<file path="config.mk">
export PLATFORM = asap7
export DESIGN_NAME = exu_wb_arb
export DESIGN_NICKNAME = d
export VERILOG_FILES = /design/src/rtl/exu_wb_arb_pkg.sv /design/src/rtl/exu_wb_arb_dff_rst.sv /design/src/rtl/exu_wb_arb_wb_fifo.sv /design/src/rtl/exu_wb_arb.sv
export SDC_FILE = /design/constraint.sdc
export NUM_CORES = 1
export LEC_CHECK = 0
export BUFFER_PORTS_ARGS = -buffer_cell BUFx3_ASAP7_75t_R
export CORE_MARGIN = 1
export CORE_UTILIZATION = 54
export CORNER = TC
export CTS_CLUSTER_DIAMETER = 10
export DETAILED_ROUTE_END_ITERATION = 8
export PLACE_DENSITY_LB_ADDON = 0.08
export SYNTH_ARGS = -nofsm -noshare
export SYNTH_HDL_FRONTEND = slang
export SYNTH_HIERARCHICAL = 1
export SYNTH_MINIMUM_KEEP_SIZE = 0
export SYNTH_SLANG_ARGS = --single-unit
</file>
<file path="constraint.sdc">
# times in ps, capacitances in fF
create_clock -name clk -period 530 [get_ports clk]
set_input_delay 0 -clock clk [delete_from_list [all_inputs] [get_ports clk]]
set_output_delay 0 -clock clk [all_outputs]
set_load 5 [all_outputs]
</file>
<file path="src/rtl/exu_wb_arb_pkg.sv">
// Shared types for the execute-stage writeback arbiter: request payload,
// source count and source indices (index order is also priority order).
package exu_wb_arb_pkg;

  localparam int WB_XLEN    = 32;
  localparam int NUM_WB_SRC = 3;

  typedef enum logic [1:0] {
    WB_LSU = 2'd0,
    WB_MUL = 2'd1,
    WB_ALU = 2'd2
  } wb_src_e;

  typedef struct packed {
    logic [WB_XLEN-1:0] data;
    logic [4:0]         rd_addr;
    logic [WB_XLEN-1:0] tag;
  } wb_req_t;

endpackage

</file>
<file path="src/rtl/exu_wb_arb_dff_rst.sv">
// Enabled register with synchronous active-low clear.
module dff_rst #(
  parameter int W = 1
) (
  input  logic         clk,
  input  logic         rst_n,
  input  logic         en,
  input  logic [W-1:0] d,
  output logic [W-1:0] q
);

  always_ff @(posedge clk) begin
    if (!rst_n)  q <= '0;
    else if (en) q <= d;
  end

endmodule

</file>
<file path="src/rtl/exu_wb_arb_wb_fifo.sv">
// Per-source result buffer. A push while full is dropped unless the same
// cycle also pops; ovf flags the dropped push.
module wb_fifo #(
  parameter int  DEPTH = 4,
  parameter type T     = logic [7:0]
) (
  input  logic                   clk,
  input  logic                   rst_n,
  input  logic                   push,
  input  logic                   pop,
  input  T                       din,
  output T                       head,
  output logic                   empty,
  output logic [$clog2(DEPTH):0] count_nxt,
  output logic                   ovf
);

  localparam int AW = $clog2(DEPTH);

  T              mem [DEPTH];
  logic [AW-1:0] wr_ptr;
  logic [AW-1:0] rd_ptr;
  logic [AW:0]   count;
  logic          full;
  logic          do_push;
  logic          do_pop;

  always_comb begin
    full      = (count == (AW+1)'(DEPTH));
    empty     = (count == '0);
    do_pop    = pop && !empty;
    do_push   = push && (!full || do_pop);
    ovf       = push && full && !do_pop;
    count_nxt = count + (AW+1)'(do_push) - (AW+1)'(do_pop);
    head      = mem[rd_ptr];
  end

  always_ff @(posedge clk) begin
    if (!rst_n) begin
      wr_ptr <= '0;
      rd_ptr <= '0;
      count  <= '0;
    end else begin
      if (do_push) wr_ptr <= wr_ptr + AW'(1);
      if (do_pop)  rd_ptr <= rd_ptr + AW'(1);
      count <= count_nxt;
    end
  end

  // Storage needs no reset: pointers and count define what is valid.
  always_ff @(posedge clk) begin
    if (do_push) mem[wr_ptr] <= din;
  end

endmodule

</file>
<file path="src/rtl/exu_wb_arb.sv">
// Writeback arbiter: merges ALU/MUL/LSU results onto one register-file write
// port with fixed priority LSU > MUL > ALU, buffering losers per source.
module exu_wb_arb
  import exu_wb_arb_pkg::*;
#(
  parameter int XLEN     = 32,  // must equal WB_XLEN of the shared package
  parameter int DEPTH    = 4,
  parameter int STALL_TH = 2
) (
  input  logic            clk,
  input  logic            rst_n,
  input  logic            alu_wb_rd_wr_en,
  input  logic [4:0]      alu_wb_rd_addr,
  input  logic [XLEN-1:0] alu_wb_data,
  input  logic [XLEN-1:0] alu_instr_tag,
  input  logic            mul_wb_rd_wr_en,
  input  logic [4:0]      mul_wb_rd_addr,
  input  logic [XLEN-1:0] mul_wb_data,
  input  logic [XLEN-1:0] mul_instr_tag,
  input  logic            lsu_wb_rd_wr_en,
  input  logic [4:0]      lsu_wb_rd_addr,
  input  logic [XLEN-1:0] lsu_wb_data,
  input  logic [XLEN-1:0] lsu_instr_tag,
  output logic            rf_wr_en,
  output logic [4:0]      rf_wr_addr,
  output logic [XLEN-1:0] rf_wr_data,
  output logic [XLEN-1:0] wb_instr_tag,
  output logic            wb_stall,
  output logic            wb_ovf_err
);

  localparam int CW = $clog2(DEPTH) + 1;

  wb_req_t                 in_req [NUM_WB_SRC];
  wb_req_t                 head   [NUM_WB_SRC];
  wb_req_t                 cand   [NUM_WB_SRC];
  logic [CW-1:0]           cnt_nxt [NUM_WB_SRC];
  logic [NUM_WB_SRC-1:0]   in_vld;
  logic [NUM_WB_SRC-1:0]   fifo_empty;
  logic [NUM_WB_SRC-1:0]   has_cand;
  logic [NUM_WB_SRC-1:0]   win;
  logic [NUM_WB_SRC-1:0]   push;
  logic [NUM_WB_SRC-1:0]   pop;
  logic [NUM_WB_SRC-1:0]   ovf;
  wb_req_t                 win_req;
  wb_req_t                 wb_q;
  logic                    stall_nxt;

  // Writes to x0 are dropped at the door so they never occupy a slot.
  always_comb begin
    in_req[WB_LSU] = '{data: lsu_wb_data, rd_addr: lsu_wb_rd_addr, tag: lsu_instr_tag};
    in_req[WB_MUL] = '{data: mul_wb_data, rd_addr: mul_wb_rd_addr, tag: mul_instr_tag};
    in_req[WB_ALU] = '{data: alu_wb_data, rd_addr: alu_wb_rd_addr, tag: alu_instr_tag};
    in_vld[WB_LSU] = lsu_wb_rd_wr_en && (lsu_wb_rd_addr != 5'd0);
    in_vld[WB_MUL] = mul_wb_rd_wr_en && (mul_wb_rd_addr != 5'd0);
    in_vld[WB_ALU] = alu_wb_rd_wr_en && (alu_wb_rd_addr != 5'd0);
  end

  // A buffered head always takes precedence over its own input, keeping
  // per-source order; an empty FIFO lets a valid input bypass straight out.
  always_comb begin
    win       = '0;
    win_req   = '0;
    stall_nxt = 1'b0;
    for (int s = 0; s < NUM_WB_SRC; s++) begin
      has_cand[s] = !fifo_empty[s] || in_vld[s];
      cand[s]     = fifo_empty[s] ? in_req[s] : head[s];
    end
    if (has_cand[WB_LSU])      win[WB_LSU] = 1'b1;
    else if (has_cand[WB_MUL]) win[WB_MUL] = 1'b1;
    else if (has_cand[WB_ALU]) win[WB_ALU] = 1'b1;
    for (int s = 0; s < NUM_WB_SRC; s++) begin
      pop[s]  = win[s] && !fifo_empty[s];
      push[s] = in_vld[s] && !(fifo_empty[s] && win[s]);
      if (win[s]) win_req = cand[s];
      if ((DEPTH - int'(cnt_nxt[s])) <= STALL_TH) stall_nxt = 1'b1;
    end
  end

  for (genvar g = 0; g < NUM_WB_SRC; g++) begin : g_fifo
    wb_fifo #(
      .DEPTH(DEPTH),
      .T    (wb_req_t)
    ) u_fifo (
      .clk      (clk),
      .rst_n    (rst_n),
      .push     (push[g]),
      .pop      (pop[g]),
      .din      (in_req[g]),
      .head     (head[g]),
      .empty    (fifo_empty[g]),
      .count_nxt(cnt_nxt[g]),
      .ovf      (ovf[g])
    );
  end

  // Payload holds its last value when nothing retires.
  dff_rst #(.W($bits(wb_req_t))) u_wb_q (
    .clk  (clk),
    .rst_n(rst_n),
    .en   (|win),
    .d    (win_req),
    .q    (wb_q)
  );

  dff_rst #(.W(3)) u_flags_q (
    .clk  (clk),
    .rst_n(rst_n),
    .en   (1'b1),
    .d    ({|win, stall_nxt, wb_ovf_err | (|ovf)}),
    .q    ({rf_wr_en, wb_stall, wb_ovf_err})
  );

  assign rf_wr_addr   = wb_q.rd_addr;
  assign rf_wr_data   = wb_q.data;
  assign wb_instr_tag = wb_q.tag;

endmodule

</file>
==> flow_summary.yaml, run 1 <==
clock_tree:
  cts_setup_buffers: 0
  clk_path_buf_depth: 3
  cts_resized: 0
  htreeDepth: 2
  ctsHoldBuffers: 1165
  clkLatencyLatePin_ps: 109
  clk_pin_slew_ps: 19
  cts.sinks: 927
  clockRootBuffer: "BUFx8"
  cts_tree: "done"
  numCtsBuffers: 52
sta:
  setup_violations: 0
  worst_pin_slew_ps: 290
  tns_ps: 0
  hold_viol_final: 0
  fmax_ghz: 2.05
  rsz0062_at_grt: "no"
  slew-limit-headroom_pct: 9.37
  finalCriticalPeriod_ps: 488
  slew_violations: 0
  fin_crit_sh_pct: 92.1
  fin_skew_ps: 11.7
  fin_ws_ps: 41.7
status:
  outcome: "complete, no violations"
floorplan:
  dieArea_um2: 1380
  num_rows: 130
  core-area_um2: 1230
  start_util_pct: 54.3
  die_x_um: 37.2
  die_h_um: 37.2
  io_pins: 284
worst_setup_path:
  reg2reg_from: "g_fifo[0].u_fifo/count[1]"
  cp_max_fo: 76
  r2r_end: "g_fifo[0].u_fifo/mem[0][33]"
  startpoint_type: "register"
  slowest_delay_ps: 80
  endpoint_kind: "register"
  slowest_stage: "DFFHQNx2"
  arrival_ps: 589
  worst_r2r_path_depth: 11
  crit_chain: "AND3x1 > INVx3 > BUFx6f > AND3x1 > BUFx3 > AND3x1 > OA21x2 > BUFx10 > NOR2x1 > AO21x1 > BUFx2"
  path_common_cell: "AND3x1"
  cp_data_required_time_ps: 630
  r2r_slack_ps: 42
  worstSetupPathType: "register to register"
global_routing:
  first_global_vias: 46600
  grt-ovfl-total: 0
  grt_pass1_wl_mm: 26.5
  globalRouteTotalUtil_pct: 15.1
  grt_max_degree: 117
synthesis:
  ys_warn_count: 37
  netlist_area_um2: 670
  ys_seq_area_share_pct: 40.4
  syn_avg_cell_area_um2: 0.122
  synth_cell_types: 35
  syn_inst: 5494
  synth_top_area_share_pct: 40.4
  ys_ff_latch: 927
  yosysTopAreaCell: "DFFHQNx1"
  synth_area_leaders: "DFFHQNx1 40%, AO21x1 17%, NOR2x1 7.4%"
worst_hold_path:
  hold_depth: 7
  hold_end: "g_fifo[0].u_fifo/mem[3][62]"
  min-delay-start: "lsu_wb_data[25]"
  hp-class: "input pin to register"
power_and_ir_drop:
  p_total_mw: 10.3
  irDropWorstVdd_v: 0.00524
  p_leak_nw: 694
  p_per_area_nw_per_um2: 12900
drt:
  drt_wl_total_mm: 18.4
  dr.pass1.iters: 6
  wire_per_inst_um: 2.54
  drt_drc_violations_left: 0
  antenna_left: 0
  num_vias: 53700
  vias_per_cell: 7.44
  drtIter0Drc: 1358
finish:
  syn2layout_area_growth_pct: 19.6
  drive_gt1_share_pct: 38.7
  seq_area_um2: 271
  antenna_cells: 0
  multi_input_area_um2: 339
  fin_nets: 7070
  fillers: 6698
job:
  timing.max_cap.violations: 0
placed_design:
  port_buffers: 283
  hpwl_mm: 10.1
  dp_slack_ps: 65.6
  gp_congestion: 0.581
[cells in the mapped netlist, drive strengths merged]
| cell type | n |
|---|---|
| OAI21 | 3 |
| NOR2 | 570 |
| OR2 | 6 |
| OR4 | 2 |
| OR3 | 8 |
| AO32 | 2 |
| XNOR2 | 9 |
| INV | 514 |
| OR5 | 3 |
| AND4 | 1 |
| AO21 | 1315 |
| AND5 | 2 |
| AO22 | 3 |
| AND3 | 218 |
| OA211 | 217 |
| NOR3 | 1 |
| XOR2 | 6 |
| AOI21 | 280 |
| DFFHQN | 927 |
| NAND2 | 354 |
| BUF | 460 |
| FA | 3 |
| AND2 | 295 |
| TIEHI | 1 |
| AO221 | 67 |
| OA21 | 227 |
[metal layers]
metal  track usage (%)  routed length (µm)  vias up
M6                   0                   1        0
M5                2.79                 434        2
M2                36.6                6950    28900
M3                30.5                8870     3464
M1                   -                   -    21000
M4                3.45                2110      340
M7                   0                   0        -
[cell usage in the layout, fill, tap and decap left out, types with 59 or more instances in the layout]
| master | n |
|---|---|
| BUFx2 | 1411 |
| DFFHQNx1 | 917 |
| INVx1 | 505 |
| AND2x2 | 291 |
| AO21x1 | 1293 |
| OA211x2 | 217 |
| OA21x2 | 227 |
| AO221x1 | 59 |
| AND3x1 | 218 |
| NOR2x1 | 570 |
| BUFx3 | 309 |
| NAND2x1 | 352 |
| AOI21x1 | 280 |
[power breakdown]
| part | total (mW) | internal (mW) | switching [mW] |
|---|---|---|---|
| Clock | 1.58 | 0.810 | 0.770 |
| Sequential | 4.34 | 3.69 | 0.652 |
| Combinational | 4.39 | 2.46 | 1.93 |
[kinds of logic (layout without fill, tap and decap cells)]
logic type	Yosys count	in the layout	synth area share, %
fa+ha+maj	3	3	0.0914
xor+xnor	15	15	0.359
flops	927	927	40.4
buf+inv	974	2372	9.03
other cells	1	6	0.00653
compound gates	2114	2114	31.0
simple gates	1460	1460	19.2
[critical path: cells and delay by family (launching register included)]
family          cells  cell delay, ps
buf+inv             5             153
simple gates        4             136
compound gates      2              54
flops               1              80
[flip-flops by register name, indices dropped and copies added, names as in the netlist, named ones only]
name	flops
g_fifo.u_fifo/rd_ptr	6
g_fifo.u_fifo/wr_ptr	6
g_fifo.u_fifo/mem	828
u_flags_q/q	3
g_fifo.u_fifo/count	9
u_wb_q/q	69
[worst max-delay path by stage]
| stage | start | end | slack [ps] | cells after the start |
|---|---|---|---|---|
| 2_1_floorplan | g_fifo[0].u_fifo/count[1] | u_flags_q/q[1] | 3 | 16 |
| 3_3_place_gp | g_fifo[0].u_fifo/count[1] | u_flags_q/q[1] | 68 | 13 |
| 3_5_place_dp | g_fifo[0].u_fifo/count[1] | u_flags_q/q[1] | 66 | 13 |
| 4_1_cts | g_fifo[0].u_fifo/count[1] | u_flags_q/q[1] | 56 | 13 |
| 5_1_grt | g_fifo[0].u_fifo/count[1] | g_fifo[0].u_fifo/mem[0][33] | 32 | 11 |
| 6_report | g_fifo[0].u_fifo/count[1] | g_fifo[0].u_fifo/mem[0][33] | 42 | 11 |
[cell type report]
| class | count | area share [%] |
|---|---|---|
| tap | 326 | 1.19 |
| clock inverter | 16 | 0.218 |
| multi-input combinational | 3592 | 42.3 |
| sequential | 927 | 33.8 |
| inverter | 514 | 2.83 |
| timing repair buffer | 1762 | 17.1 |
| tie | 6 | 0.0328 |
| clock buffer | 80 | 2.54 |
[metrics by stage]
step                utilization, %  hold WS [ps]  area (µm²)  cells
floorplan                        -          1.85         670   5499
global placement              54.8          26.3         677   5721
detailed placement            54.8          27.4         677   5721
CTS                           63.5         -88.8         784   6982
global route                  64.9         0.935         801   7223
finish                        64.9          7.21         801   7223
(Power assumes the default switching activity.)
==> run 2, diff against run 1 <==
RECOVER_POWER = 100   (was unset)
==> flow_summary.yaml, run 2 (synthesized netlist as in run 1, its figures left out) <==
status:
  outcome: "complete, no violations"
finish:
  fillers: 6733
  multi_input_area_um2: 339
  final_cell_mix: "1491 x BUFx2, 1294 x AO21x1, 918 x DFFHQNx1"
  antenna_cells: 0
  largest_register: "g_fifo.u_fifo/mem"
  largestRegisters: "g_fifo.u_fifo/mem (828), u_wb_q/q (69), g_fifo.u_fifo/count (9)"
  seq_area_um2: 271
  fin_nets: 7070
  largest_register_ffs: 828
  syn2layout_area_growth_pct: 19.4
  drive_gt1_share_pct: 38.7
  layout_commonest_cell: "BUFx2"
global_routing:
  first_global_vias: 46600
  grt-ovfl-total: 0
  globalRouteTotalUtil_pct: 15.1
  grt_max_degree: 117
  grt_pass1_wl_mm: 26.5
clock_tree:
  cts_setup_buffers: 0
  clkLatencyLatePin_ps: 109
  clk_path_buf_depth: 3
  clockRootBuffer: "BUFx8"
  numCtsBuffers: 52
  htreeDepth: 2
  clk_pin_slew_ps: 19
  cts.sinks: 927
  cts_tree: "done"
worst_hold_path:
  hp-class: "input pin to register"
drt:
  wl_m2_mm: 7.00
  drtIter0Drc: 1257
  wl_m3_mm: 8.87
  wl_m4_mm: 2.07
  num_vias: 53600
  antenna_left: 0
  dr.pass1.iters: 4
  drt_drc_violations_left: 0
  vias_per_cell: 7.42
  drt_wl_total_mm: 18.4
  wire_per_inst_um: 2.54
worst_setup_path:
  arrival_ps: 588
  endpoint_kind: "register"
  cp_data_required_time_ps: 617
  cp_max_fo: 69
  worstSetupPathType: "register to register"
  startpoint_type: "register"
placed_design:
  hpwl_mm: 10.1
  gp_congestion: 0.581
  port_buffers: 283
power_and_ir_drop:
  irDropWorstVdd_v: 0.00518
  p_total_mw: 10.3
  p_per_area_nw_per_um2: 12900
  p_leak_nw: 689
sta:
  tns_ps: 0
  hold_viol_final: 0
  slew_violations: 0
  setup_violations: 0
  fmax_ghz: 2.00
  fin_skew_ps: 11.5
  worst_pin_slew_ps: 308
  fin_crit_sh_pct: 94.5
  slew-limit-headroom_pct: 3.78
  rsz0062_at_grt: "no"
  finalCriticalPeriod_ps: 501
floorplan:
  io_pins: 284
  dieArea_um2: 1380
  die_x_um: 37.2
  core-area_um2: 1230
  die_h_um: 37.2
  start_util_pct: 54.3
  num_rows: 130
job:
  timing.max_cap.violations: 0
[run 2: worst paths after layout]
kind / depth (start not counted) / startpoint / slack (ps) / end
worst min register to register: 2 / g_fifo[2].u_fifo/rd_ptr[0] / 62 / register
worst max register to register: 9 / g_fifo[0].u_fifo/count[1] / 29 / g_fifo[2].u_fifo/mem[2][59]
worst max-delay path: 9 / g_fifo[0].u_fifo/count[1] / 29 / g_fifo[2].u_fifo/mem[2][59]
worst min-delay path: 7 / alu_instr_tag[29] / 8 / g_fifo[2].u_fifo/mem[1][29]
[run 2: stage by stage]
stage	instance area [µm²]	util [%]	hold WS, ps	instances	worst slack [ps]
2_1_floorplan	670	-	1.85	5499	3.21
3_3_place_gp	677	54.8	26.3	5721	68.0
3_5_place_dp	677	54.8	27.4	5721	65.6
4_1_cts	784	63.5	-88.8	6982	56.4
5_1_grt	800	64.8	0.935	7223	19.8
6_report	800	64.8	7.59	7223	29.1
[run 2: layout make-up]
| type | count | area share [%] |
|---|---|---|
| Inverter | 514 | 2.83 |
| Clock buffer | 80 | 2.54 |
| Timing Repair Buffer | 1762 | 17.0 |
| Sequential cell | 927 | 33.8 |
| Clock inverter | 16 | 0.219 |
| Tap cell | 326 | 1.19 |
| Tie cell | 6 | 0.0328 |
| Multi-Input combinational cell | 3592 | 42.4 |
[run 2: per-layer routing]
layer  vias up  GRT usage [%]  share of wire, %
M3        3445           30.5                48
M5           4           2.79               2.3
M6           0              0             0.027
M2       28800           36.6                38
M7           -              0                 0
M1       21000              -                 -
M4         332           3.45                11
[run 2: where the power goes]
group / internal [mW] / switching (mW) / total [mW]
logic: 2.45 / 1.93 / 4.38
registers: 3.69 / 0.652 / 4.34
clock network: 0.810 / 0.771 / 1.58
[run 2: what timing repair did]
action                                  4_1_cts  5_1_grt
hold buffers                               1165      241
endpoints found under the hold margin       908      233
endpoints found under the setup margin        0        0
gates resized for setup                       0        0
[run 2: critical path, cell delays in order, from the launching register on]
cell and delay [ps]:
DFFHQNx1 82, AND3x1 43, INVx3 13, AO21x1 32
OR2x2 33, OA21x2 40, OA211x2 55, NAND2x2 13
BUFx3 101, AO21x2 49
==> run 3, diff against run 2 <==
ABC_AREA = 1   (was unset)
clock period = 490 ps   (was 530 ps; I/O delays follow)
==> flow_summary.yaml, run 3 <==
drt:
  drt_wl_total_mm: 17.2
  wl_m4_mm: 1.36
  drtIter0Drc: 914
  wire_per_inst_um: 2.29
  vias_per_cell: 7.16
  wl_m3_mm: 8.95
  antenna_left: 0
  num_vias: 53800
  drt_drc_violations_left: 0
  wl_m2_mm: 6.54
  dr.pass1.iters: 4
worst_setup_path:
  critPathLaunch: "g_fifo[2].u_fifo/count[0]"
  crit_chain: "INVx1 > NOR2x1 > BUFx2 > NAND2x1 > OR3x2 > BUFx5 > OAI21x1 > NOR2x2"
  startpoint_type: "register"
  r2r_end: "u_wb_q/q[60]"
  cp_data_required_time_ps: 586
  slowest_delay_ps: 72
  reg2reg_from: "g_fifo[2].u_fifo/count[0]"
  worst_r2r_path_depth: 8
  crit_end: "u_wb_q/q[60]"
  slowest_stage: "DFFHQNx1"
  cp_max_fo: 70
  critPathTopFamily: "buffers and inverters"
  r2r_slack_ps: 17
  endpoint_kind: "register"
  cp_num_cells: 8
  path_buf_inv: 3
  arrival_ps: 568
  worstSetupPathType: "register to register"
global_routing:
  grt_max_degree: 140
  grt.m4_usage_pct: 2.31
  first_global_vias: 48200
  grt_pass1_wl_mm: 25.9
  grt_use_m2_pct: 31.9
  globalRouteTotalUtil_pct: 13.6
  grt_util_m3_pct: 29.0
  grt-ovfl-total: 0
  gr-max-usage-layer: "M2"
power_and_ir_drop:
  pwr-share-comb_pct: 49.8
  clkPwrFrac_pct: 13.3
  p_int_mw: 8.16
  p_leak_nw: 723
  netSwitchingFraction_pct: 37.8
  p_total_mw: 13.1
  power_frac_seq_pct: 36.8
  switchingPower_mw: 4.95
  irDropWorstVdd_v: 0.00916
  p_per_area_nw_per_um2: 15500
sta:
  slew-limit-headroom_pct: -13.2
  tns_ps: 0
  setup_violations: 0
  fin_ws_ps: 17.5
  fin_crit_sh_pct: 96.4
  worst_pin_slew_ps: 362
  fmax_ghz: 2.12
  hold_viol_final: 0
  finalCriticalPeriod_ps: 473
  fin_skew_ps: 11.9
  slew_violations: 50
  timing.hold.ws_ps: 6.77
  rsz0062_at_grt: "no"
finish:
  antenna_cells: 0
  fillers: 7292
  layoutNonFillerInstCount: 7511
  fin_nets: 7351
  largest_register_ffs: 828
  largest_register: "g_fifo.u_fifo/mem"
  syn2layout_area_growth_pct: 19.3
  largestRegisters: "g_fifo.u_fifo/mem (828), u_wb_q/q (69), g_fifo.u_fifo/count (9)"
  layout_commonest_cell: "BUFx2"
  drive_gt1_share_pct: 37.1
  final_cell_mix: "1564 x BUFx2, 1381 x AO21x1, 920 x DFFHQNx1"
floorplan:
  start_util_pct: 54.3
  die_h_um: 38.3
  core-area_um2: 1310
  die_x_um: 38.3
  io_pins: 284
  num_rows: 134
  dieArea_um2: 1470
job:
  timing.max_cap.violations: 0
status:
  violations: "max-slew violations"
  outcome: "finished with violations"
clock_tree:
  numCtsBuffers: 53
  clk_path_buf_depth: 3
  clockRootBuffer: "BUFx8"
  cts_tree: "done"
  clk_pin_slew_ps: 19
  htreeDepth: 2
  cts.sinks: 927
  clkLatencyLatePin_ps: 108
placed_design:
  dp_cells: 5933
  hpwl_mm: 9.68
  port_buffers: 283
  gp_congestion: 0.558
  dp_slack_ps: 8.08
synthesis:
  netlist_area_um2: 711
  ys_warn_count: 37
  syn_inst: 5665
  syn_avg_cell_area_um2: 0.126
worst_hold_path:
  hp-class: "input pin to register"
  hold_depth: 7
==> run 3: area by class of cell <==
| type | instances | area [µm²] | share of cell area (%) |
|---|---|---|---|
| Sequential cell | 927 | 270 | 31.9 |
| Tap cell | 336 | 9.80 | 1.15 |
| Inverter | 399 | 17.9 | 2.11 |
| Tie cell | 4 | 0.175 | 0.0206 |
| Clock buffer | 77 | 20.9 | 2.46 |
| Timing Repair Buffer | 1860 | 144 | 17.0 |
| Multi-Input combinational cell | 3891 | 383 | 45.1 |
| Clock inverter | 17 | 2.62 | 0.309 |
==> run 3: worst min path at each step <==
stage / from / end / slack (ps)
final: lsu_wb_data[28] / g_fifo[0].u_fifo/mem[0][65] / 7
after global routing: lsu_wb_data[28] / g_fifo[0].u_fifo/mem[1][65] / -0.4
after global placement: lsu_wb_data[6] / g_fifo[0].u_fifo/mem[2][43] / 26
after detailed placement: alu_wb_data[18] / g_fifo[2].u_fifo/mem[2][55] / 27
after floorplan: rst_n / u_flags_q/q[0] / 2
after CTS: mul_wb_data[8] / g_fifo[1].u_fifo/mem[1][45] / -89
==> run 3: layer usage <==
metal	up-vias	share of wire (%)
M4	291	7.9
M3	2522	52
M5	2	2.2
M2	29500	38
M1	21400	-
M6	0	0
M7	-	0
==> run 3: metrics by stage <==
| stage | instance area [µm²] | util [%] |
|---|---|---|
| 2_1_floorplan | 712 | - |
| 3_3_place_gp | 719 | 54.8 |
| 3_5_place_dp | 719 | 54.8 |
| 4_1_cts | 830 | 63.3 |
| 5_1_grt | 848 | 64.7 |
| 6_report | 848 | 64.7 |
==> run 3: power groups by stage <==
stage	registers, mW	clock network, mW	logic [mW]
2_1_floorplan	4.85	0	5.50
3_3_place_gp	4.91	0	6.12
3_5_place_dp	4.91	0	6.16
4_1_cts	4.83	1.76	6.50
5_1_grt	4.88	1.82	6.84
6_report	4.83	1.75	6.53
==> run 3: worst reg2reg max path, delay by kind of cell (launching register included) <==
family,cells,stage delay [ps]
buffers and inverters,3,173
AND/OR/NAND/NOR,4,121
AO/OA/AOI/OAI,1,96
flip-flops,1,72
==> run 3: timing repair <==
action,CTS,global route
setup endpoints to repair,1,60
setup buffers,1,8
resized for setup,0,5
pin swaps,1,2
endpoints found under the hold margin,927,318
cloned,0,0
hold buffers,1207,268
